Note: the PDK is modified. The flow below ran on ASAP7 with modified .lib files, in which the cells' delays, pin capacitances and power were randomly rescaled. The results are therefore not those of the original ASAP7. The other PDK files (.lef, .gds, wire RC) are unchanged.

`src/rtl/vote_pkg.sv`:
```
// Shared sizing and the popcount helper for the four-input voter.
package vote_pkg;

  localparam int unsigned VOTE_W = 4;
  localparam int unsigned CNT_W  = 3;

  // Two-level adder tree: two pair sums, then one final sum. The result
  // tops out at 4 = 3'b100, so CNT_W bits never overflow.
  function automatic logic [CNT_W-1:0] popcount4(input logic [VOTE_W-1:0] votes);
    logic [1:0] lo_sum;
    logic [1:0] hi_sum;
    lo_sum = {1'b0, votes[0]} + {1'b0, votes[1]};
    hi_sum = {1'b0, votes[2]} + {1'b0, votes[3]};
    return {1'b0, lo_sum} + {1'b0, hi_sum};
  endfunction

endpackage

```
`src/rtl/popcount4_comb.sv`:
```
// Combinational population count of the four votes.
module popcount4_comb
  import vote_pkg::*;
(
  input  logic [VOTE_W-1:0] votes,
  output logic [CNT_W-1:0]  count
);

  assign count = popcount4(votes);

endmodule

```
`src/rtl/vote4_majority.sv`:
```
// Four-input threshold voter with registered decision, count and all/none flags.
module vote4_majority
  import vote_pkg::*;
#(
  parameter int unsigned THRESHOLD = 3
) (
  input  logic       clk,
  input  logic       rst,
  input  logic       en,
  input  logic       a,
  input  logic       b,
  input  logic       c,
  input  logic       d,
  output logic       s,
  output logic [2:0] cnt,
  output logic       all_one,
  output logic       none_one
);

  // A threshold above the voter count could never be met; refuse to build.
  generate
    if (THRESHOLD > VOTE_W) begin : g_bad_threshold
      $error("vote4_majority: THRESHOLD must be in 0..4");
    end
  endgenerate

  localparam logic [CNT_W-1:0] THR = THRESHOLD[CNT_W-1:0];

  logic [VOTE_W-1:0] votes;
  logic [CNT_W-1:0]  cnt_c;
  logic              s_c;
  logic              all_c;
  logic              none_c;

  logic              s_p0;
  logic [CNT_W-1:0]  cnt_p0;
  logic              all_p0;
  logic              none_p0;

  assign votes = {a, b, c, d};

  popcount4_comb u_popcount (
    .votes (votes),
    .count (cnt_c)
  );

  assign s_c    = (cnt_c >= THR);
  assign all_c  = &votes;
  assign none_c = ~(|votes);

  // Stage p0: register decision, count and flags; reset wins over enable.
  always_ff @(posedge clk) begin
    if (rst) begin
      s_p0    <= 1'b0;
      cnt_p0  <= '0;
      all_p0  <= 1'b0;
      none_p0 <= 1'b0;
    end else if (en) begin
      s_p0    <= s_c;
      cnt_p0  <= cnt_c;
      all_p0  <= all_c;
      none_p0 <= none_c;
    end
  end

  assign s        = s_p0;
  assign cnt      = cnt_p0;
  assign all_one  = all_p0;
  assign none_one = none_p0;

endmodule

```
`config.mk`:
```
export PLATFORM = asap7
export DESIGN_NAME = vote4_majority
export DESIGN_NICKNAME = d
export VERILOG_FILES = /design/src/rtl/vote_pkg.sv /design/src/rtl/popcount4_comb.sv /design/src/rtl/vote4_majority.sv
export SDC_FILE = /design/constraint.sdc
export NUM_CORES = 1
export LEC_CHECK = 0
export BC_NLDM_LIB_FILES = /design/modified/asap7sc7p5t_AO_RVT_FF_nldm_211120.lib /design/modified/asap7sc7p5t_INVBUF_RVT_FF_nldm_220122.lib /design/modified/asap7sc7p5t_OA_RVT_FF_nldm_211120.lib /design/modified/asap7sc7p5t_SIMPLE_RVT_FF_nldm_211120.lib /design/modified/asap7sc7p5t_SEQ_RVT_FF_nldm_220123.lib
export BUFFER_PORTS_ARGS = -buffer_cell BUFx2_ASAP7_75t_R
export CELL_PAD_IN_SITES_DETAIL_PLACEMENT = 1
export CELL_PAD_IN_SITES_GLOBAL_PLACEMENT = 1
export CORE_AREA = 0.5 0.5 4.6 4.8
export CORNER = BC
export CTS_CLUSTER_SIZE = 20
export DETAILED_ROUTE_END_ITERATION = 6
export DIE_AREA = 0 0 5.1 5.3
export PLACE_DENSITY = 0.67
export SYNTH_ARGS = -nofsm -noshare
export SYNTH_HDL_FRONTEND = slang
export SYNTH_SLANG_ARGS = --single-unit
```
`constraint.sdc`:
```
# times in ps, capacitances in fF
create_clock -name clk -period 114 [get_ports clk]
set_input_delay 11.4 -clock clk [delete_from_list [all_inputs] [get_ports clk]]
set_output_delay 11.4 -clock clk [all_outputs]
set_load 2 [all_outputs]
```
`asap7_excerpts/config.mk`:
```
# Excerpt of asap7/config.mk
# The design's config.mk overrides what is set with ?=.
export DONT_USE_CELLS          = *x1p*_ASAP7* *xp*_ASAP7*
export DONT_USE_CELLS          += SDF* ICG*
export IO_PLACER_H             ?= M4
export IO_PLACER_V             ?= M5
export PLACE_DENSITY ?= 0.60
export MIN_ROUTING_LAYER       ?= M2
export MIN_CLK_ROUTING_LAYER   ?= M4
export MAX_ROUTING_LAYER       ?= M7
```
`asap7_excerpts/tech.lef`:
```
# Excerpt of asap7/lef/asap7_tech_1x_201209.lef
LAYER M1
  TYPE ROUTING ;
  DIRECTION VERTICAL ;
  PITCH 0.036 ;
  WIDTH 0.018 ;
END M1
LAYER M2
  TYPE ROUTING ;
  DIRECTION HORIZONTAL ;
  WIDTH 0.018 ;
  PITCH 0.045 0.036 ;
END M2
LAYER M3
  TYPE ROUTING ;
  DIRECTION VERTICAL ;
  PITCH 0.036 ;
  WIDTH 0.018 ;
END M3
LAYER M4
  TYPE ROUTING ;
  DIRECTION HORIZONTAL ;
  PITCH 0.048 ;
  WIDTH 0.024 ;
END M4
LAYER M5
  TYPE ROUTING ;
  DIRECTION VERTICAL ;
  PITCH 0.048 ;
  WIDTH 0.024 ;
END M5
LAYER M6
  TYPE ROUTING ;
  DIRECTION HORIZONTAL ;
  PITCH 0.064 ;
  WIDTH 0.032 ;
END M6
LAYER M7
  TYPE ROUTING ;
  DIRECTION VERTICAL ;
  PITCH 0.064 ;
  WIDTH 0.032 ;
  TYPE ROUTING ;
  DIRECTION VERTICAL ;
END M7
# Excerpt of asap7/lef/asap7sc7p5t_28_R_1x_220121a.lef
SITE asap7sc7p5t
  CLASS CORE ;
  SIZE 0.054 BY 0.270 ;
END asap7sc7p5t
```
`asap7_excerpts/setRC.tcl`:
```
# Excerpt of asap7/setRC.tcl
# Resistance in kohm and capacitance in fF, per um of wire. Final timing uses extracted values instead.
set_layer_rc -layer M2 -resistance 4.62311E-02 -capacitance 1.84542E-01
set_layer_rc -layer M3 -resistance 3.63251E-02 -capacitance 1.53955E-01
set_layer_rc -layer M4 -resistance 2.03083E-02 -capacitance 1.89434E-01
set_layer_rc -layer M5 -resistance 1.93005E-02 -capacitance 1.71593E-01
set_layer_rc -layer M6 -resistance 1.18619E-02 -capacitance 1.76146E-01
set_layer_rc -layer M7 -resistance 1.25311E-02 -capacitance 1.47030E-01
set_wire_rc -signal -resistance 3.23151E-02 -capacitance 1.73323E-01
set_wire_rc -clock -resistance 5.13971E-02 -capacitance 1.44549E-01
```
`asap7_excerpts/modified/cells.lib`:
```
/* Modified .lib (not the original ASAP7 values) */
/* An excerpt, not the whole library; the values are the modified ones that the flow read. It holds,
   for a selection of cell families, the type with the most total area after synthesis of the first
   run. Some cells of the worst setup path after layout of the first run are included. Some of that
   path's arcs have their delay table, with only the index points near the path's slews and loads.
   Further tables are examples, with their first few index points only. Units and nominal
   conditions, the same in each file, are given once. Other cells, attributes and tables are
   omitted. */
/* /design/modified/asap7sc7p5t_AO_RVT_FF_nldm_211120.lib (modified) */
library (asap7sc7p5t_AO_RVT_FF_nldm_211120) {
  delay_model : table_lookup;
  capacitive_load_unit (1,ff);
  leakage_power_unit : "1pW";
  time_unit : "1ps";
  voltage_unit : "1V";
  input_threshold_pct_fall : 50;
  input_threshold_pct_rise : 50;
  nom_voltage : 0.77;
  output_threshold_pct_fall : 50;
  output_threshold_pct_rise : 50;
  slew_lower_threshold_pct_fall : 10;
  slew_lower_threshold_pct_rise : 10;
  slew_upper_threshold_pct_fall : 90;
  slew_upper_threshold_pct_rise : 90;
  lu_table_template (delay_template_7x7_x1) {
    variable_1 : input_net_transition;
    variable_2 : total_output_net_capacitance;
  }
  cell (AO21x1_ASAP7_75t_R) {
    area : 0.08748;
    leakage_power () {
      value : 90.2166;
    }
    pin (Y) {
      direction : output;
      function : "(A1 * A2) + (B)";
      timing () {
        related_pin : "A1";
        timing_sense : positive_unate;
        timing_type : combinational;
        cell_rise (delay_template_7x7_x1) {
          index_1 ("5, 10");
          index_2 ("0.72, 1.44");
          values ( \
            "7.75246, 9.18263", \
            "8.30447, 9.73696" \
          );
        }
      }
    }
    pin (A1) {
      direction : input;
      capacitance : 0.496006;
      rise_capacitance : 0.496006;
      fall_capacitance : 0.489278;
    }
    pin (A2) {
      direction : input;
      capacitance : 0.507338;
      rise_capacitance : 0.507338;
      fall_capacitance : 0.507201;
    }
    pin (B) {
      direction : input;
      capacitance : 0.50757;
      rise_capacitance : 0.501454;
      fall_capacitance : 0.50757;
    }
  }
}
/* /design/modified/asap7sc7p5t_INVBUF_RVT_FF_nldm_220122.lib (modified) */
library (asap7sc7p5t_INVBUF_RVT_FF_nldm_211120) {
  lu_table_template (delay_template_7x7_x1) {
    variable_1 : input_net_transition;
    variable_2 : total_output_net_capacitance;
  }
  power_lut_template (power_template_7x7_x1) {
    variable_1 : input_transition_time;
    variable_2 : total_output_net_capacitance;
  }
  cell (BUFx2_ASAP7_75t_R) {
    area : 0.0729;
    leakage_power () {
      value : 50.4476;
    }
    pin (Y) {
      direction : output;
      function : "A";
      timing () {
        related_pin : "A";
        timing_sense : positive_unate;
        timing_type : combinational;
        cell_fall (delay_template_7x7_x1) {
          index_1 ("5, 10, 20");
          index_2 ("1.44, 2.88");
          values ( \
            "12.1895, 14.201", \
            "13.68, 15.693", \
            "16.5243, 18.5453" \
          );
        }
      }
    }
    pin (A) {
      direction : input;
      capacitance : 0.698221;
      rise_capacitance : 0.698221;
      fall_capacitance : 0.697814;
    }
  }
  cell (INVx1_ASAP7_75t_R) {
    area : 0.04374;
    leakage_power () {
      value : 19.5697;
    }
    pin (Y) {
      direction : output;
      function : "!A";
      timing () {
        related_pin : "A";
        timing_sense : negative_unate;
        timing_type : combinational;
        cell_fall (delay_template_7x7_x1) {
          index_1 ("20, 40");
          index_2 ("1.44, 2.88");
          values ( \
            "9.34738, 13.2102", \
            "11.9754, 17.1988" \
          );
        }
      }
      internal_power () {
        related_pin : "A";
        rise_power (power_template_7x7_x1) {
          index_1 ("5, 10, 20");
          index_2 ("0.72, 1.44, 2.88");
          values ( \
            "0.0905461, 0.0932541, 0.0954761", \
            "0.0871804, 0.0888102, 0.0904597", \
            "0.088356, 0.0889929, 0.0895242" \
          );
        }
      }
    }
    pin (A) {
      direction : input;
      capacitance : 0.567484;
      rise_capacitance : 0.567453;
      fall_capacitance : 0.567484;
    }
  }
}
/* /design/modified/asap7sc7p5t_OA_RVT_FF_nldm_211120.lib (modified) */
library (asap7sc7p5t_OA_RVT_FF_nldm_211120) {
  lu_table_template (delay_template_7x7_x1) {
    variable_1 : input_net_transition;
    variable_2 : total_output_net_capacitance;
  }
  cell (OA211x2_ASAP7_75t_R) {
    area : 0.11664;
    leakage_power () {
      value : 68.1194;
    }
    pin (Y) {
      direction : output;
      function : "(A1 * B * C) + (A2 * B * C)";
      timing () {
        related_pin : "A1";
        timing_sense : positive_unate;
        timing_type : combinational;
        cell_rise (delay_template_7x7_x1) {
          index_1 ("5, 10");
          index_2 ("1.44, 2.88");
          values ( \
            "18.7782, 21.5762", \
            "20.1553, 22.8605" \
          );
        }
      }
    }
    pin (A1) {
      direction : input;
      capacitance : 0.535754;
      rise_capacitance : 0.531273;
      fall_capacitance : 0.535754;
    }
    pin (A2) {
      direction : input;
      capacitance : 0.564715;
      rise_capacitance : 0.564366;
      fall_capacitance : 0.564715;
    }
    pin (B) {
      direction : input;
      capacitance : 0.432647;
      rise_capacitance : 0.432647;
      fall_capacitance : 0.425988;
    }
    pin (C) {
      direction : input;
      capacitance : 0.442788;
      rise_capacitance : 0.442788;
      fall_capacitance : 0.434751;
    }
  }
}
/* /design/modified/asap7sc7p5t_SIMPLE_RVT_FF_nldm_211120.lib (modified) */
library (asap7sc7p5t_SIMPLE_RVT_FF_nldm_250407) {
  lu_table_template (delay_template_7x7) {
    variable_1 : input_net_transition;
    variable_2 : total_output_net_capacitance;
  }
  power_lut_template (power_template_7x7) {
    variable_1 : input_transition_time;
    variable_2 : total_output_net_capacitance;
  }
  cell (AND2x2_ASAP7_75t_R) {
    area : 0.08748;
    cell_leakage_power : 78.595;
    leakage_power () {
      value : 78.595;
    }
    pin (Y) {
      direction : output;
      function : "(A * B)";
      timing () {
        related_pin : "A";
        timing_sense : positive_unate;
        timing_type : combinational;
        cell_rise (delay_template_7x7) {
          index_1 ("5, 10, 20");
          index_2 ("1.44, 2.88");
          values ( \
            "11.4346, 13.3926", \
            "12.1979, 14.154", \
            "13.56, 15.5264" \
          );
        }
      }
    }
    pin (A) {
      direction : input;
      capacitance : 0.661667;
      rise_capacitance : 0.661667;
      fall_capacitance : 0.648456;
    }
    pin (B) {
      direction : input;
      capacitance : 0.675103;
      rise_capacitance : 0.674083;
      fall_capacitance : 0.675103;
    }
  }
  cell (FAx1_ASAP7_75t_R) {
    area : 0.20412;
    cell_leakage_power : 157.064;
    leakage_power () {
      value : 157.064;
    }
    pin (CON) {
      direction : output;
      function : "(!A * !B) + (!A * !CI) + (!B * !CI)";
      timing () {
        related_pin : "A";
        timing_sense : negative_unate;
        timing_type : combinational;
        cell_rise (delay_template_7x7) {
          index_1 ("5, 10, 20");
          index_2 ("0.72, 1.44");
          values ( \
            "9.97273, 12.6565", \
            "10.9343, 13.627", \
            "12.6932, 15.3858" \
          );
        }
      }
    }
    pin (SN) {
      direction : output;
      function : "(A * B * !CI) + (A * !B * CI) + (!A * B * CI) + (!A * !B * !CI)";
    }
    pin (A) {
      direction : input;
      capacitance : 2.39064;
      rise_capacitance : 2.39064;
      fall_capacitance : 2.38844;
    }
    pin (B) {
      direction : input;
      capacitance : 2.62312;
      rise_capacitance : 2.61929;
      fall_capacitance : 2.62312;
    }
    pin (CI) {
      direction : input;
      capacitance : 1.93201;
      rise_capacitance : 1.92938;
      fall_capacitance : 1.93201;
    }
  }
  cell (NAND2x1_ASAP7_75t_R) {
    area : 0.08748;
    cell_leakage_power : 42.3532;
    leakage_power () {
      value : 42.3532;
    }
    pin (Y) {
      direction : output;
      function : "(!A) + (!B)";
      timing () {
        related_pin : "A";
        timing_sense : negative_unate;
        timing_type : combinational;
        cell_rise (delay_template_7x7) {
          index_1 ("5, 10, 20");
          index_2 ("0.72, 1.44, 2.88");
          values ( \
            "5.66111, 7.12276, 9.96399", \
            "6.85761, 8.32799, 11.1886", \
            "8.97484, 10.7244, 13.6977" \
          );
        }
      }
    }
    pin (A) {
      direction : input;
      capacitance : 0.863184;
      rise_capacitance : 0.863184;
      fall_capacitance : 0.836248;
    }
    pin (B) {
      direction : input;
      capacitance : 0.86444;
      rise_capacitance : 0.863152;
      fall_capacitance : 0.86444;
    }
  }
  cell (NOR2x1_ASAP7_75t_R) {
    area : 0.08748;
    cell_leakage_power : 37.6158;
    leakage_power () {
      value : 37.6158;
    }
    pin (Y) {
      direction : output;
      function : "(!A * !B)";
      timing () {
        related_pin : "A";
        timing_sense : negative_unate;
        timing_type : combinational;
        cell_rise (delay_template_7x7) {
          index_1 ("5, 10");
          index_2 ("0.72, 1.44");
          values ( \
            "6.45256, 8.24906", \
            "7.61158, 9.46542" \
          );
        }
      }
      internal_power () {
        related_pin : "B";
        rise_power (power_template_7x7) {
          index_1 ("5, 10, 20");
          index_2 ("0.72, 1.44");
          values ( \
            "0.518672, 0.530658", \
            "0.505345, 0.515285", \
            "0.50299, 0.508033" \
          );
        }
      }
    }
    pin (A) {
      direction : input;
      capacitance : 1.29643;
      rise_capacitance : 1.25277;
      fall_capacitance : 1.29643;
    }
    pin (B) {
      direction : input;
      capacitance : 1.31399;
      rise_capacitance : 1.31399;
      fall_capacitance : 1.31165;
    }
  }
  cell (OR4x1_ASAP7_75t_R) {
    area : 0.10206;
    cell_leakage_power : 41.657;
    leakage_power () {
      value : 41.657;
    }
    pin (Y) {
      direction : output;
      function : "(A) + (B) + (C) + (D)";
      timing () {
        related_pin : "A";
        timing_sense : positive_unate;
        timing_type : combinational;
        cell_rise (delay_template_7x7) {
          index_1 ("5, 10");
          index_2 ("0.72, 1.44");
          values ( \
            "7.14906, 8.62515", \
            "8.17054, 9.6484" \
          );
        }
      }
    }
    pin (A) {
      direction : input;
      capacitance : 0.65693;
      rise_capacitance : 0.65693;
      fall_capacitance : 0.65538;
    }
    pin (B) {
      direction : input;
      capacitance : 0.613645;
      rise_capacitance : 0.602144;
      fall_capacitance : 0.613645;
    }
    pin (C) {
      direction : input;
      capacitance : 0.612334;
      rise_capacitance : 0.599666;
      fall_capacitance : 0.612334;
    }
    pin (D) {
      direction : input;
      capacitance : 0.630443;
      rise_capacitance : 0.61667;
      fall_capacitance : 0.630443;
    }
  }
  cell (XNOR2x2_ASAP7_75t_R) {
    area : 0.16038;
    cell_leakage_power : 117.317;
    leakage_power () {
      value : 117.317;
    }
    pin (Y) {
      direction : output;
      function : "(A * B) + (!A * !B)";
      timing () {
        related_pin : "A";
        timing_sense : non_unate;
        timing_type : combinational;
        cell_rise (delay_template_7x7) {
          index_1 ("5, 10, 20");
          index_2 ("1.44, 2.88, 5.76");
          values ( \
            "19.0765, 21.1625, 24.9076", \
            "20.1394, 22.2304, 25.9718", \
            "21.9999, 24.0882, 27.8392" \
          );
        }
      }
    }
    pin (A) {
      direction : input;
      capacitance : 0.898259;
      rise_capacitance : 0.892939;
      fall_capacitance : 0.898259;
    }
    pin (B) {
      direction : input;
      capacitance : 0.841902;
      rise_capacitance : 0.841902;
      fall_capacitance : 0.76212;
    }
  }
}
/* /design/modified/asap7sc7p5t_SEQ_RVT_FF_nldm_220123.lib (modified) */
library (asap7sc7p5t_SEQ_RVT_FF_nldm_220123) {
  lu_table_template (delay_template_7x7) {
    variable_1 : input_net_transition;
    variable_2 : total_output_net_capacitance;
  }
  power_lut_template (passive_power_template_7x1) {
    variable_1 : input_transition_time;
  }
  cell (DFFHQNx1_ASAP7_75t_R) {
    area : 0.2916;
    leakage_power () {
      value : 153.712;
    }
    pin (QN) {
      direction : output;
      function : "IQN";
      timing () {
        related_pin : "CLK";
        timing_sense : non_unate;
        timing_type : rising_edge;
        cell_rise (delay_template_7x7) {
          index_1 ("5, 10, 20");
          index_2 ("1.44, 2.88, 5.76");
          values ( \
            "41.5365, 47.6368, 57.8474", \
            "43.2536, 49.3609, 59.5944", \
            "46.172, 52.2712, 62.4835" \
          );
        }
      }
    }
    pin (CLK) {
      direction : input;
      capacitance : 0.448929;
      rise_capacitance : 0.445006;
      fall_capacitance : 0.448929;
      internal_power () {
        when : "(!D * !QN)";
        fall_power (passive_power_template_7x1) {
          index_1 ("5, 10, 20");
          values ( \
            "0.489058, 0.485111, 0.481597" \
          );
        }
      }
    }
    pin (D) {
      direction : input;
      capacitance : 0.534361;
      rise_capacitance : 0.534361;
      fall_capacitance : 0.53256;
    }
    ff (IQN,IQNN) {
      clocked_on : "CLK";
      next_state : "!D";
    }
  }
}
```
(results with the modified .lib)
Word level (Yosys, flattened, before mapping):

Cells that the tools add are included.

* shift-type cells: 0
* div/mod/pow operators: 0
* magnitude comparators: 1
* muxes and demuxes: 0
* equal/unequal tests: 0
* multiply operators: 0
* $add $sub $neg: 3
* reductions and logical operators: 2
* bitwise gates (word level): 1

Operators by type and width (count)
* 1-bit by 1-bit adder with 2-bit output: 2
* 4-bit AND reduction: 1
* 4-bit OR reduction: 1
* 2-bit by 2-bit adder with 3-bit output: 1
* 3-bit by 2-bit >= comparator with 1-bit output, second input constant: 1
* 1-bit inverter: 1

* bits in latches: 0
* word-level logic and storage cells: 11
* ROM bits: 0
* bits in writable memories: 0
* memories: 0
* flip-flop bits (word level): 6

Longest topological paths before layout:

Gate-level depths: netlist of the first run.

* depth after elaboration: 3
* depth in mapped cells: 5

By module:

From an unflattened synthesis of the first run, not the netlist that was laid out.

* cells, all modules: 36
* area, all modules: 4.622 µm²

By module, submodules not included
* vote4_majority: area each 3.674 µm², times used 1, cells an instance 29
* popcount4_comb: area each 0.948 µm², times used 1, cells an instance 7

Worst setup path before layout of the first run:

OpenSTA, ideal clock, no wires.

* path kind: input -> register
* start: input a
* end: register cnt_p0[2], in the netlist cnt[2]
* setup slack: 10.0 ps
* data arrival time: 87.2 ps
* cell stages on the path: 4
* setup time: 16.8 ps
* cells stage by stage: FAx1 > INVx1 > AND4x2 > OA21x2

* word-level cells in the longest chain between the ends: 2

Ends and longest elaborated chain
* from (decl): RTL line vote4_majority.sv:10 `input logic a,`
* 1-bit by 1-bit adder with 2-bit output: RTL line vote_pkg.sv:13 `hi_sum = {1'b0, votes[2]} + {1'b0, votes[3]};`
* 2-bit by 2-bit adder with 3-bit output: RTL line vote_pkg.sv:14 `return {1'b0, lo_sum} + {1'b0, hi_sum};`
* to (signal assigned): RTL line vote4_majority.sv:60 `cnt_p0 <= cnt_c;`
* to (decl): RTL line vote4_majority.sv:36 `logic [CNT_W-1:0] cnt_p0;`

No other way between the ends.
A chain may end at the register's enable or synchronous reset.

Cells and area after synthesis of the first run, for the excerpt's cell types:

Instances and area
* DFFHQNx1: count 5, area of all instances 1.458 µm²
* INVx1: count 9, area of all instances 0.394 µm²
* NOR2x1: count 4, area of all instances 0.350 µm²
* OA211x2: count 2, area of all instances 0.233 µm²
* FAx1: count 1, area of all instances 0.204 µm²
* AND2x2: count 2, area of all instances 0.175 µm²
* AO21x1: count 2, area of all instances 0.175 µm²
* XNOR2x2: count 1, area of all instances 0.160 µm²
* BUFx2: count 2, area of all instances 0.146 µm²
* OR4x1: count 1, area of all instances 0.102 µm²
* NAND2x1: count 1, area of all instances 0.087 µm²
* other types (5): count 6, area of all instances 0.671 µm²
* all cells: count 36, area of all instances 4.155 µm²

Worst setup path after layout of the first run, arc by arc:

Extracted parasitics: loads include the wires, and delays are computed at the effective capacitance, not at the whole load.

* path kind: register -> output
* launch clock arrival: 23.9 ps

Arc by arc
* DFFHQNx1: arc CLK -> QN, transitions rise -> rise, input wire delay 0.0 ps, input slew 7.9 ps, load capacitance 2.00 fF, cell delay 44.8 ps, output arrival 68.7 ps
* INVx1: arc A -> Y, transitions rise -> fall, input wire delay 0.2 ps, input slew 23.5 ps, load capacitance 1.50 fF, cell delay 9.9 ps, output arrival 78.8 ps
* BUFx2: arc A -> Y, transitions fall -> fall, input wire delay 0.1 ps, input slew 12.2 ps, load capacitance 2.13 fF, cell delay 15.2 ps, output arrival 94.2 ps

* data arrival time: 94.4 ps
* data required time: 102.6 ps
* setup slack: 8.2 ps

(results with the modified .lib)
==> results_dict.tcl, run 1 <==
set metrics [dict create \
    power_leakage_nw 2.47 \
    r2r_end "cnt[0]$_SDFFE_PP0P_" \
    clockRootBuffer "BUFx2" \
    final_max_slew_viol_count 0 \
    min-delay-start "rst" \
    cts_setup_buffers 0 \
    die_h_um 5.30 \
    m2_length_um 28 \
    start_util 0.253 \
    post_cts_resized 0 \
    worstPathRequired_ps 103 \
    die_area_um2 27.0 \
    critPathKind "flip-flop to output pin" \
    tritoncts "done" \
    io-pin-count 13 \
    ys_seq_elements 5 \
    m3_length_um 28 \
    rsz0062_at_grt "no" \
    startpoint_type "flip-flop" \
    wl_per_cell_um 0.848 \
    yosys.area.top_type "DFFHQNx1" \
    cap_viol_max_count 0 \
    ys_seq_area_frac 0.351 \
    tightest_slew_ps 36.1 \
    outcome "finished clean" \
    final_cell_mix "15 x BUFx2, 10 x INVx1, 5 x DFFHQNx1, 4 x NOR2x1" \
    hold_depth 3 \
    worstPathMaxFanout 2 \
    ctsLongestPathBuffers 2 \
    avgSynthCellArea_um2 0.115 \
    relSlewSlack 0.887 \
    timing.rr.start "cnt[0]$_SDFFE_PP0P_" \
    diodes 0 \
    r2r_cells 3 \
    htreeDepth 1 \
    yosysTopAreaCellShare 0.351 \
    post_drt_via_cell_ratio 4.15 \
    yosysUniqueCellTypes 16 \
    clkTransAtPathRegs_ps 8 \
    postRouteAntennaNets 0 \
    syn_nets 44 \
    overflow 0 \
    grt_max_degree 11 \
    drive_gt1_frac 0.469 \
    skew_ps 0 \
    core-area_um2 16.4 \
    dpl.hpwl_um 53.1 \
    vias 328 \
    mappedNetlistArea_um2 4.16 \
    grtUsageTotal 0.0379 \
    hold_path.class "primary input to flip-flop" \
    gp_congestion 0.472 \
    final.min_clock_period_ps 106 \
    reg2reg_slack_ps 35 \
    period_share 0.928 \
    vdd_drop_max_mv 4.96 \
    cts_hold_buf 0 \
    nets 58 \
    instances_no_fill 79 \
    drt_iter0_drc 0 \
    endpoint_kind "output pin" \
    syn-instance-count 36 \
    routed.top_layer "M5" \
    yosysWarnings 1 \
    cts_made_buffers 3 \
    mostFrequentLayoutCell "BUFx2" \
    finalHoldViolations 0 \
    drc_errors 0 \
    insertion_delay_ps 24 \
    wirelength_um 67 \
    wl_m4_um 5 \
    fmax_ghz 9.46 \
    dp_cells 75 \
    utilization 0.358 \
    port_buffers 12 \
    setup_viol 0 \
    hold_end "cnt[1]$_SDFFE_PP0P_" \
    cts.sinks 5 \
    firstDrtPassIters 1 \
    syn2layout_area_growth_pct 41.4 \
    synth_area_leaders "DFFHQNx1 35%, INVx1 9.5%, NOR2x1 8.4%, OA211x2 5.6%, FAx1 4.9%" \
    rows 15 \
    grt_pass1_vias 321 \
    powerDensity_mw_per_mm2 26800 \
    dieWidth_um 5.10 \
    grt_pass1_wl_um 115 \
    critPathArrivalTime_ps 94 \
]
==> flip-flops by register name (all words and copies together), names as in the netlist <==
| register | cells |
|---|---|
| s | 1 |
| none_one | 1 |
| cnt | 3 |
==> worst max-delay path by stage <==
stage | start | endpoint | slack, ps | cells past startpoint
2_1_floorplan | a | cnt[2]$_SDFFE_PP0P_ | 10 | 4
3_3_place_gp | a | cnt[2]$_SDFFE_PP0P_ | -9 | 5
3_5_place_dp | a | cnt[2]$_SDFFE_PP0P_ | -11 | 5
4_1_cts | cnt[2]$_SDFFE_PP0P_ | all_one | 8 | 2
5_1_grt | cnt[2]$_SDFFE_PP0P_ | all_one | 5 | 2
6_report | cnt[2]$_SDFFE_PP0P_ | all_one | 8 | 2
==> synthesized netlist by cell type (all sizes together) <==
| cell type | number |
|---|---|
| INV | 9 |
| DFFHQN | 5 |
| NOR2 | 4 |
| BUF | 3 |
| AND2 | 2 |
| AO21 | 2 |
| OA211 | 2 |
| OA21 | 2 |
| AND4 | 1 |
| AO32 | 1 |
| FA | 1 |
| NAND2 | 1 |
| OR3 | 1 |
| OR4 | 1 |
| XNOR2 | 1 |
==> logic make-up (layout without fill, tap and decap cells) <==
group	count (synthesis)	count (layout)	synth area share
buf+inv	12	25	0.165
simple gates	10	10	0.221
compound gates	7	7	0.175
flops	5	5	0.351
fa+ha+maj	1	1	0.0491
xor+xnor	1	1	0.0386
==> area by class of cell <==
cell class,instances,area (um2)
Clock buffer,3,0.219
Tap cell,30,0.875
Fill cell,110,10.5
Inverter,9,0.394
Timing Repair Buffer,12,0.875
Multi-Input combinational cell,19,2.01
Sequential cell,5,1.46
Clock inverter,1,0.0437
==> worst max-delay path, cell delays in order, from the launching register on <==
cell and delay [ps]:
DFFHQNx1 45, INVx1 10, BUFx2 15
==> layer usage <==
metal	vias to the layer above	global-route usage
M1	136	-
M2	171	0.0850
M3	15	0.0563
M4	6	0.0124
M5	0	0.0383
M6	0	0
M7	-	0
==> power breakdown <==
group | internal, W | leakage [nW] | switching [W] | total (W)
logic | 0.0000196 | 1.55 | 0.0000217 | 0.0000413
clock network | 0.0000363 | 0.0855 | 0.0000278 | 0.0000642
registers | 0.0000490 | 0.829 | 0.00000300 | 0.0000520
total | 0.000105 | 2.47 | 0.0000525 | 0.000157
==> per-stage QoR <==
| stage | cell area (um2) | TNS, ps | setup slack [ps] | hold WS [ps] | total power [W] |
|---|---|---|---|---|---|
| final | 5.88 | 0 | 8.25 | 4.62 | 0.000157 |
| after global routing | 5.88 | 0 | 4.51 | 6.10 | 0.000164 |
| after CTS | 5.88 | 0 | 8.06 | 5.20 | 0.000159 |
| after detailed placement | 5.61 | -25.1 | -11.1 | 31.3 | 0.0000946 |
| after global placement | 5.61 | -17.7 | -8.65 | 31.4 | 0.0000944 |
| after floorplan | 4.16 | 0 | 10.0 | 20.3 | 0.0000830 |
No activity file was read; power rests on OpenSTA's default activity.
==> run 2, diff against run 1 <==
- clock period: 114 -> 115 ps (I/O delays scaled with it)
(results with the modified .lib)
==> results_dict.tcl, run 2 (synthesis results as in run 1) <==
set metrics [dict create \
    outcome "finished clean" \
    final_cell_mix "15 x BUFx2, 10 x INVx1, 5 x DFFHQNx1, 4 x NOR2x1" \
    worstPathMaxFanout 2 \
    die_area_um2 27.0 \
    rows 15 \
    clkTransAtPathRegs_ps 8 \
    dieWidth_um 5.10 \
    setup_slack_ps 9.79 \
    p_int_w 0.000104 \
    wirelength_um 67 \
    skew_ps 0 \
    tightest_slew_ps 37.0 \
    p_sw_frac 0.335 \
    worstPathRequired_ps 104 \
    cts_made_buffers 3 \
    port_buffers 12 \
    final_max_slew_viol_count 0 \
    ctsLongestPathBuffers 2 \
    m2_length_um 29 \
    power_leakage_nw 2.47 \
    pre_cts_slack_ps -11.6 \
    critPathKind "flip-flop to output pin" \
    firstDrtPassIters 2 \
    grt_pass1_vias 303 \
    wl_per_cell_um 0.848 \
    p_seq_frac 0.330 \
    vias 316 \
    gp_congestion 0.476 \
    drc_errors 0 \
    power_frac_clock 0.409 \
    largest_reg_flops 3 \
    start_util 0.253 \
    die_h_um 5.30 \
    syn2layout_area_growth_pct 41.4 \
    p_comb_frac 0.261 \
    rsz0062_at_grt "no" \
    period_share 0.915 \
    startpoint_type "flip-flop" \
    critPathArrivalTime_ps 94 \
    fin_total_pwr_w 0.000157 \
    finalHoldViolations 0 \
    endpoint_kind "output pin" \
    tritoncts "done" \
    drt_iter0_drc 2 \
    hold_path.class "primary input to flip-flop" \
    grt_pass1_wl_um 121 \
    mostFrequentLayoutCell "BUFx2" \
    r2r_cells 3 \
    clockRootBuffer "BUFx2" \
    p_switching_w 0.0000525 \
    core-area_um2 16.4 \
    powerDensity_mw_per_mm2 26600 \
    fmax_ghz 9.50 \
    cts_hold_buf 0 \
    setup_viol 0 \
    fill_cells 116 \
    vdd_drop_max_mv 3.78 \
    final_area_um2 5.88 \
    grt_max_degree 11 \
    overflow 0 \
    dpl.hpwl_um 52 \
    relSlewSlack 0.884 \
    nets 58 \
    insertion_delay_ps 24 \
    diodes 0 \
    m3_length_um 27 \
    post_drt_via_cell_ratio 4.00 \
    io-pin-count 13 \
    setup_tns_ps 0 \
    post_cts_resized 0 \
    final.min_clock_period_ps 105 \
    postRouteAntennaNets 0 \
    place_area_um2 5.61 \
    drive_gt1_frac 0.469 \
    htreeDepth 1 \
    cts.sinks 5 \
    wl_m4_um 5 \
    hold_depth 3 \
    cts_setup_buffers 0 \
    cap_viol_max_count 0 \
    grtUsageTotal 0.0414 \
]
## run 2: cell counts in the layout (fill, tap and decap cells not counted)
No cell type changed its count.
## run 2: critical path: stages (launching register included)
cell      delay, ps
DFFHQNx1         45
INVx1            10
BUFx2            15
## run 2: through the flow
step,hold WS (ps),std cells,utilization
3_5_place_dp,31.4,75,0.342
2_1_floorplan,20.4,36,-
5_1_grt,6.15,79,0.358
4_1_cts,5.29,79,0.358
3_3_place_gp,31.3,75,0.342
6_report,4.89,79,0.358
## run 2: final cells by class
cell class,instances,area [um2],area share
tap,30,0.875,0.149
multi-input combinational,19,2.01,0.342
inverter,9,0.394,0.0670
clock inverter,1,0.0437,0.00744
timing repair buffer,12,0.875,0.149
sequential,5,1.46,0.248
clock buffer,3,0.219,0.0372
## run 2: worst paths after layout
path / endpoint / slack [ps] / startpoint
worst max register to register: cnt[0]$_SDFFE_PP0P_ / 36 / cnt[0]$_SDFFE_PP0P_
worst min-delay path: cnt[1]$_SDFFE_PP0P_ / 5 / rst
worst max-delay path: all_one / 10 / cnt[2]$_SDFFE_PP0P_
worst min register to register: cnt[1]$_SDFFE_PP0P_ / 48 / cnt[1]$_SDFFE_PP0P_
## run 2: power groups by stage
stage	clock network [W]	registers [W]	logic, W
floorplan	0	0.0000523	0.0000299
global placement	0	0.0000525	0.0000412
detailed placement	0	0.0000526	0.0000413
CTS	0.0000647	0.0000517	0.0000414
global route	0.0000700	0.0000517	0.0000438
finish	0.0000641	0.0000516	0.0000408
## run 2: routing by layer
metal	vias to the layer above	GRT usage	part of all wire
M5	0	0.0416	0.060
M1	135	-	-
M6	0	0	0
M3	19	0.0563	0.40
M7	-	0	0
M4	6	0.0177	0.075
M2	156	0.0962	0.43
==> run 3, diff against run 2 <==
- ABC_AREA: not set -> 1
- CTS_CLUSTER_SIZE: 20 -> 12
- PLACE_DENSITY: 0.67 -> 0.72
(results with the modified .lib)
==> results_dict.tcl, run 3 <==
set metrics [dict create \
    nets 73 \
    endpoint_kind "output pin" \
    grt_pass1_vias 378 \
    port_buffers 12 \
    fill_cells 123 \
    yosysUniqueCellTypes 11 \
    power_leakage_nw 2.75 \
    slowest_delay_ps 44 \
    r2r_end "cnt[1]$_SDFFE_PP0P_" \
    drive_gt1_frac 0.391 \
    ys_seq_area_frac 0.312 \
    drc_errors 0 \
    tightest_slew_ps 39.6 \
    ctsLongestPathBuffers 2 \
    grt_max_degree 7 \
    syn-instance-count 42 \
    yosysMostFrequentCell "INVx1" \
    fin_total_pwr_w 0.000167 \
    hold_depth 3 \
    m2_length_um 30 \
    r2r_cells 3 \
    postRouteAntennaNets 0 \
    insertion_delay_ps 24 \
    syn2layout_area_growth_pct 53.7 \
    synth-compound-area-share 0.262 \
    hold_path.class "primary input to flip-flop" \
    worstPathRequired_ps 104 \
    relSlewSlack 0.876 \
    vias 353 \
    fmax_ghz 10.0 \
    final_cell_mix "18 x BUFx2, 13 x INVx1, 9 x AOI21x1, 8 x NAND2x1, 5 x DFFHQNx1" \
    grt_pass1_wl_um 132 \
    post_drt_via_cell_ratio 3.76 \
    yosys.area_share.adder 0.0438 \
    startpoint_type "flip-flop" \
    synthXorXnorAreaFrac 0.0344 \
    mappedNetlistArea_um2 4.67 \
    crit_slowest_cell "DFFHQNx1" \
    synthSimpleGateAreaFrac 0.188 \
    wl_per_cell_um 0.766 \
    timing.rr.start "cnt[1]$_SDFFE_PP0P_" \
    period_share 0.870 \
    critPathArrivalTime_ps 89 \
    die_h_um 5.30 \
    yosysWarnings 1 \
    crit_chain "INVx1, BUFx2" \
    synth_area_leaders "DFFHQNx1 31%, AOI21x1 22%, NAND2x1 15%, INVx1 11%, FAx1 4.4%" \
    cts_made_buffers 3 \
    m3_length_um 33 \
    start_util 0.284 \
    syn_nets 50 \
    gp_congestion 0.480 \
    dieWidth_um 5.10 \
    setup_tns_ps 0 \
    whs_ps 3.82 \
    utilization 0.437 \
    grtUsageTotal 0.0411 \
    synth_comb_area_leader "compound AO/OA/AOI/OAI gates" \
    clkTransAtPathRegs_ps 8 \
    overflow 0 \
    drt_iter0_drc 4 \
    skew_ps 0 \
    avgSynthCellArea_um2 0.111 \
    ys_seq_elements 5 \
    htreeDepth 1 \
    routed.top_layer "M5" \
    core-area_um2 16.4 \
    critPathKind "flip-flop to output pin" \
    clockRootBuffer "BUFx2" \
    firstDrtPassIters 2 \
    synth_commonest_cells "12 x INVx1, 9 x AOI21x1, 8 x NAND2x1" \
    cp.buffers_inverters 2 \
    tritoncts "done" \
    worstPathMaxFanout 2 \
    min-delay-start "rst" \
    diodes 0 \
    cap_viol_max_count 0 \
    setup_viol 0 \
    powerDensity_mw_per_mm2 23300 \
    startpoint "none_one$_SDFFE_PP0P_" \
    final.min_clock_period_ps 100 \
    wirelength_um 72 \
    die_area_um2 27.0 \
    reg2reg_slack_ps 46 \
    post_cts_resized 0 \
    outcome "finished clean" \
    wl_m4_um 4 \
    rsz0062_at_grt "no" \
    dominantRegCellSynth "DFFHQNx1" \
    finalHoldViolations 0 \
    yosysTopAreaCellShare 0.313 \
    largest_reg_flops 3 \
    rows 15 \
    mostFrequentLayoutCell "BUFx2" \
    io-pin-count 13 \
    final_max_slew_viol_count 0 \
    cp_top_family "flip-flops" \
    dpl.hpwl_um 65.4 \
    vdd_drop_max_mv 4.51 \
    cts_setup_buffers 0 \
    yosys.area.top_type "DFFHQNx1" \
    hold_end "cnt[2]$_SDFFE_PP0P_" \
    cts.sinks 5 \
    async_flop_share 0 \
]
run 3: cell types whose count changed after synthesis, sizes merged, moves of 2 or more:
cell and change:
AND2 -2, AO21 -2, AOI21 +9, BUF -2, INV +5, NAND2 +7, NOR2 -2, OA21 -2
OA211 -2
run 3: worst max-delay path by stage:
stage	endpoint	depth (start not counted)
finish	none_one	2
global route	cnt[0]	2
CTS	cnt[0]	2
detailed placement	cnt[2]$_SDFFE_PP0P_	7
global placement	cnt[2]$_SDFFE_PP0P_	7
floorplan	cnt[2]$_SDFFE_PP0P_	6
run 3: layout make-up:
type	instances	area, um2	share of cell area
multi-input cells	22	2.46	0.343
repair buffers	19	1.44	0.201
well taps	30	0.875	0.122
clock inverters	1	0.0437	0.00610
clock buffers	3	0.219	0.0305
flip-flops and latches	5	1.46	0.203
inverters	14	0.671	0.0935
run 3: kinds of logic (layout without fill, tap and decap cells):
family | count (synthesis) | in the layout
AND/OR/NAND/NOR | 10 | 10
AO/OA/AOI/OAI | 10 | 10
adder cells (fa/ha/maj) | 1 | 1
flip-flops | 5 | 5
XOR/XNOR | 1 | 1
buffers and inverters | 15 | 37
run 3: worst min-delay path, cell delays in order:
cell and delay (ps):
BUFx2 9, BUFx2 14, AOI21x1 4
run 3: repair_timing:
item	4_1_cts	5_1_grt
setup endpoints to repair	0	0
hold endpoints to repair	5	0
hold buffers	3	0
run 3: report_power, final:
group	internal (W)	switching, W	total, W
sequential	0.0000483	0.00000231	0.0000506
clock	0.0000360	0.0000267	0.0000628
combinational	0.0000234	0.0000304	0.0000538
run 3: per-stage QoR:
step / cell area [um2] / std cells / worst slack [ps]
finish: 7.17 / 94 / 15.0
global placement: 6.69 / 87 / 0.563
floorplan: 4.67 / 42 / 18.5
detailed placement: 6.69 / 87 / -2.51
global route: 7.17 / 94 / 11.8
CTS: 7.17 / 94 / 14.7
run 3: metal layers:
layer,up-vias,GRT usage
M1,163,-
M2,171,0.0856
M3,15,0.0783
M4,4,0.0106
M5,0,0.0266
M6,0,0
M7,-,0
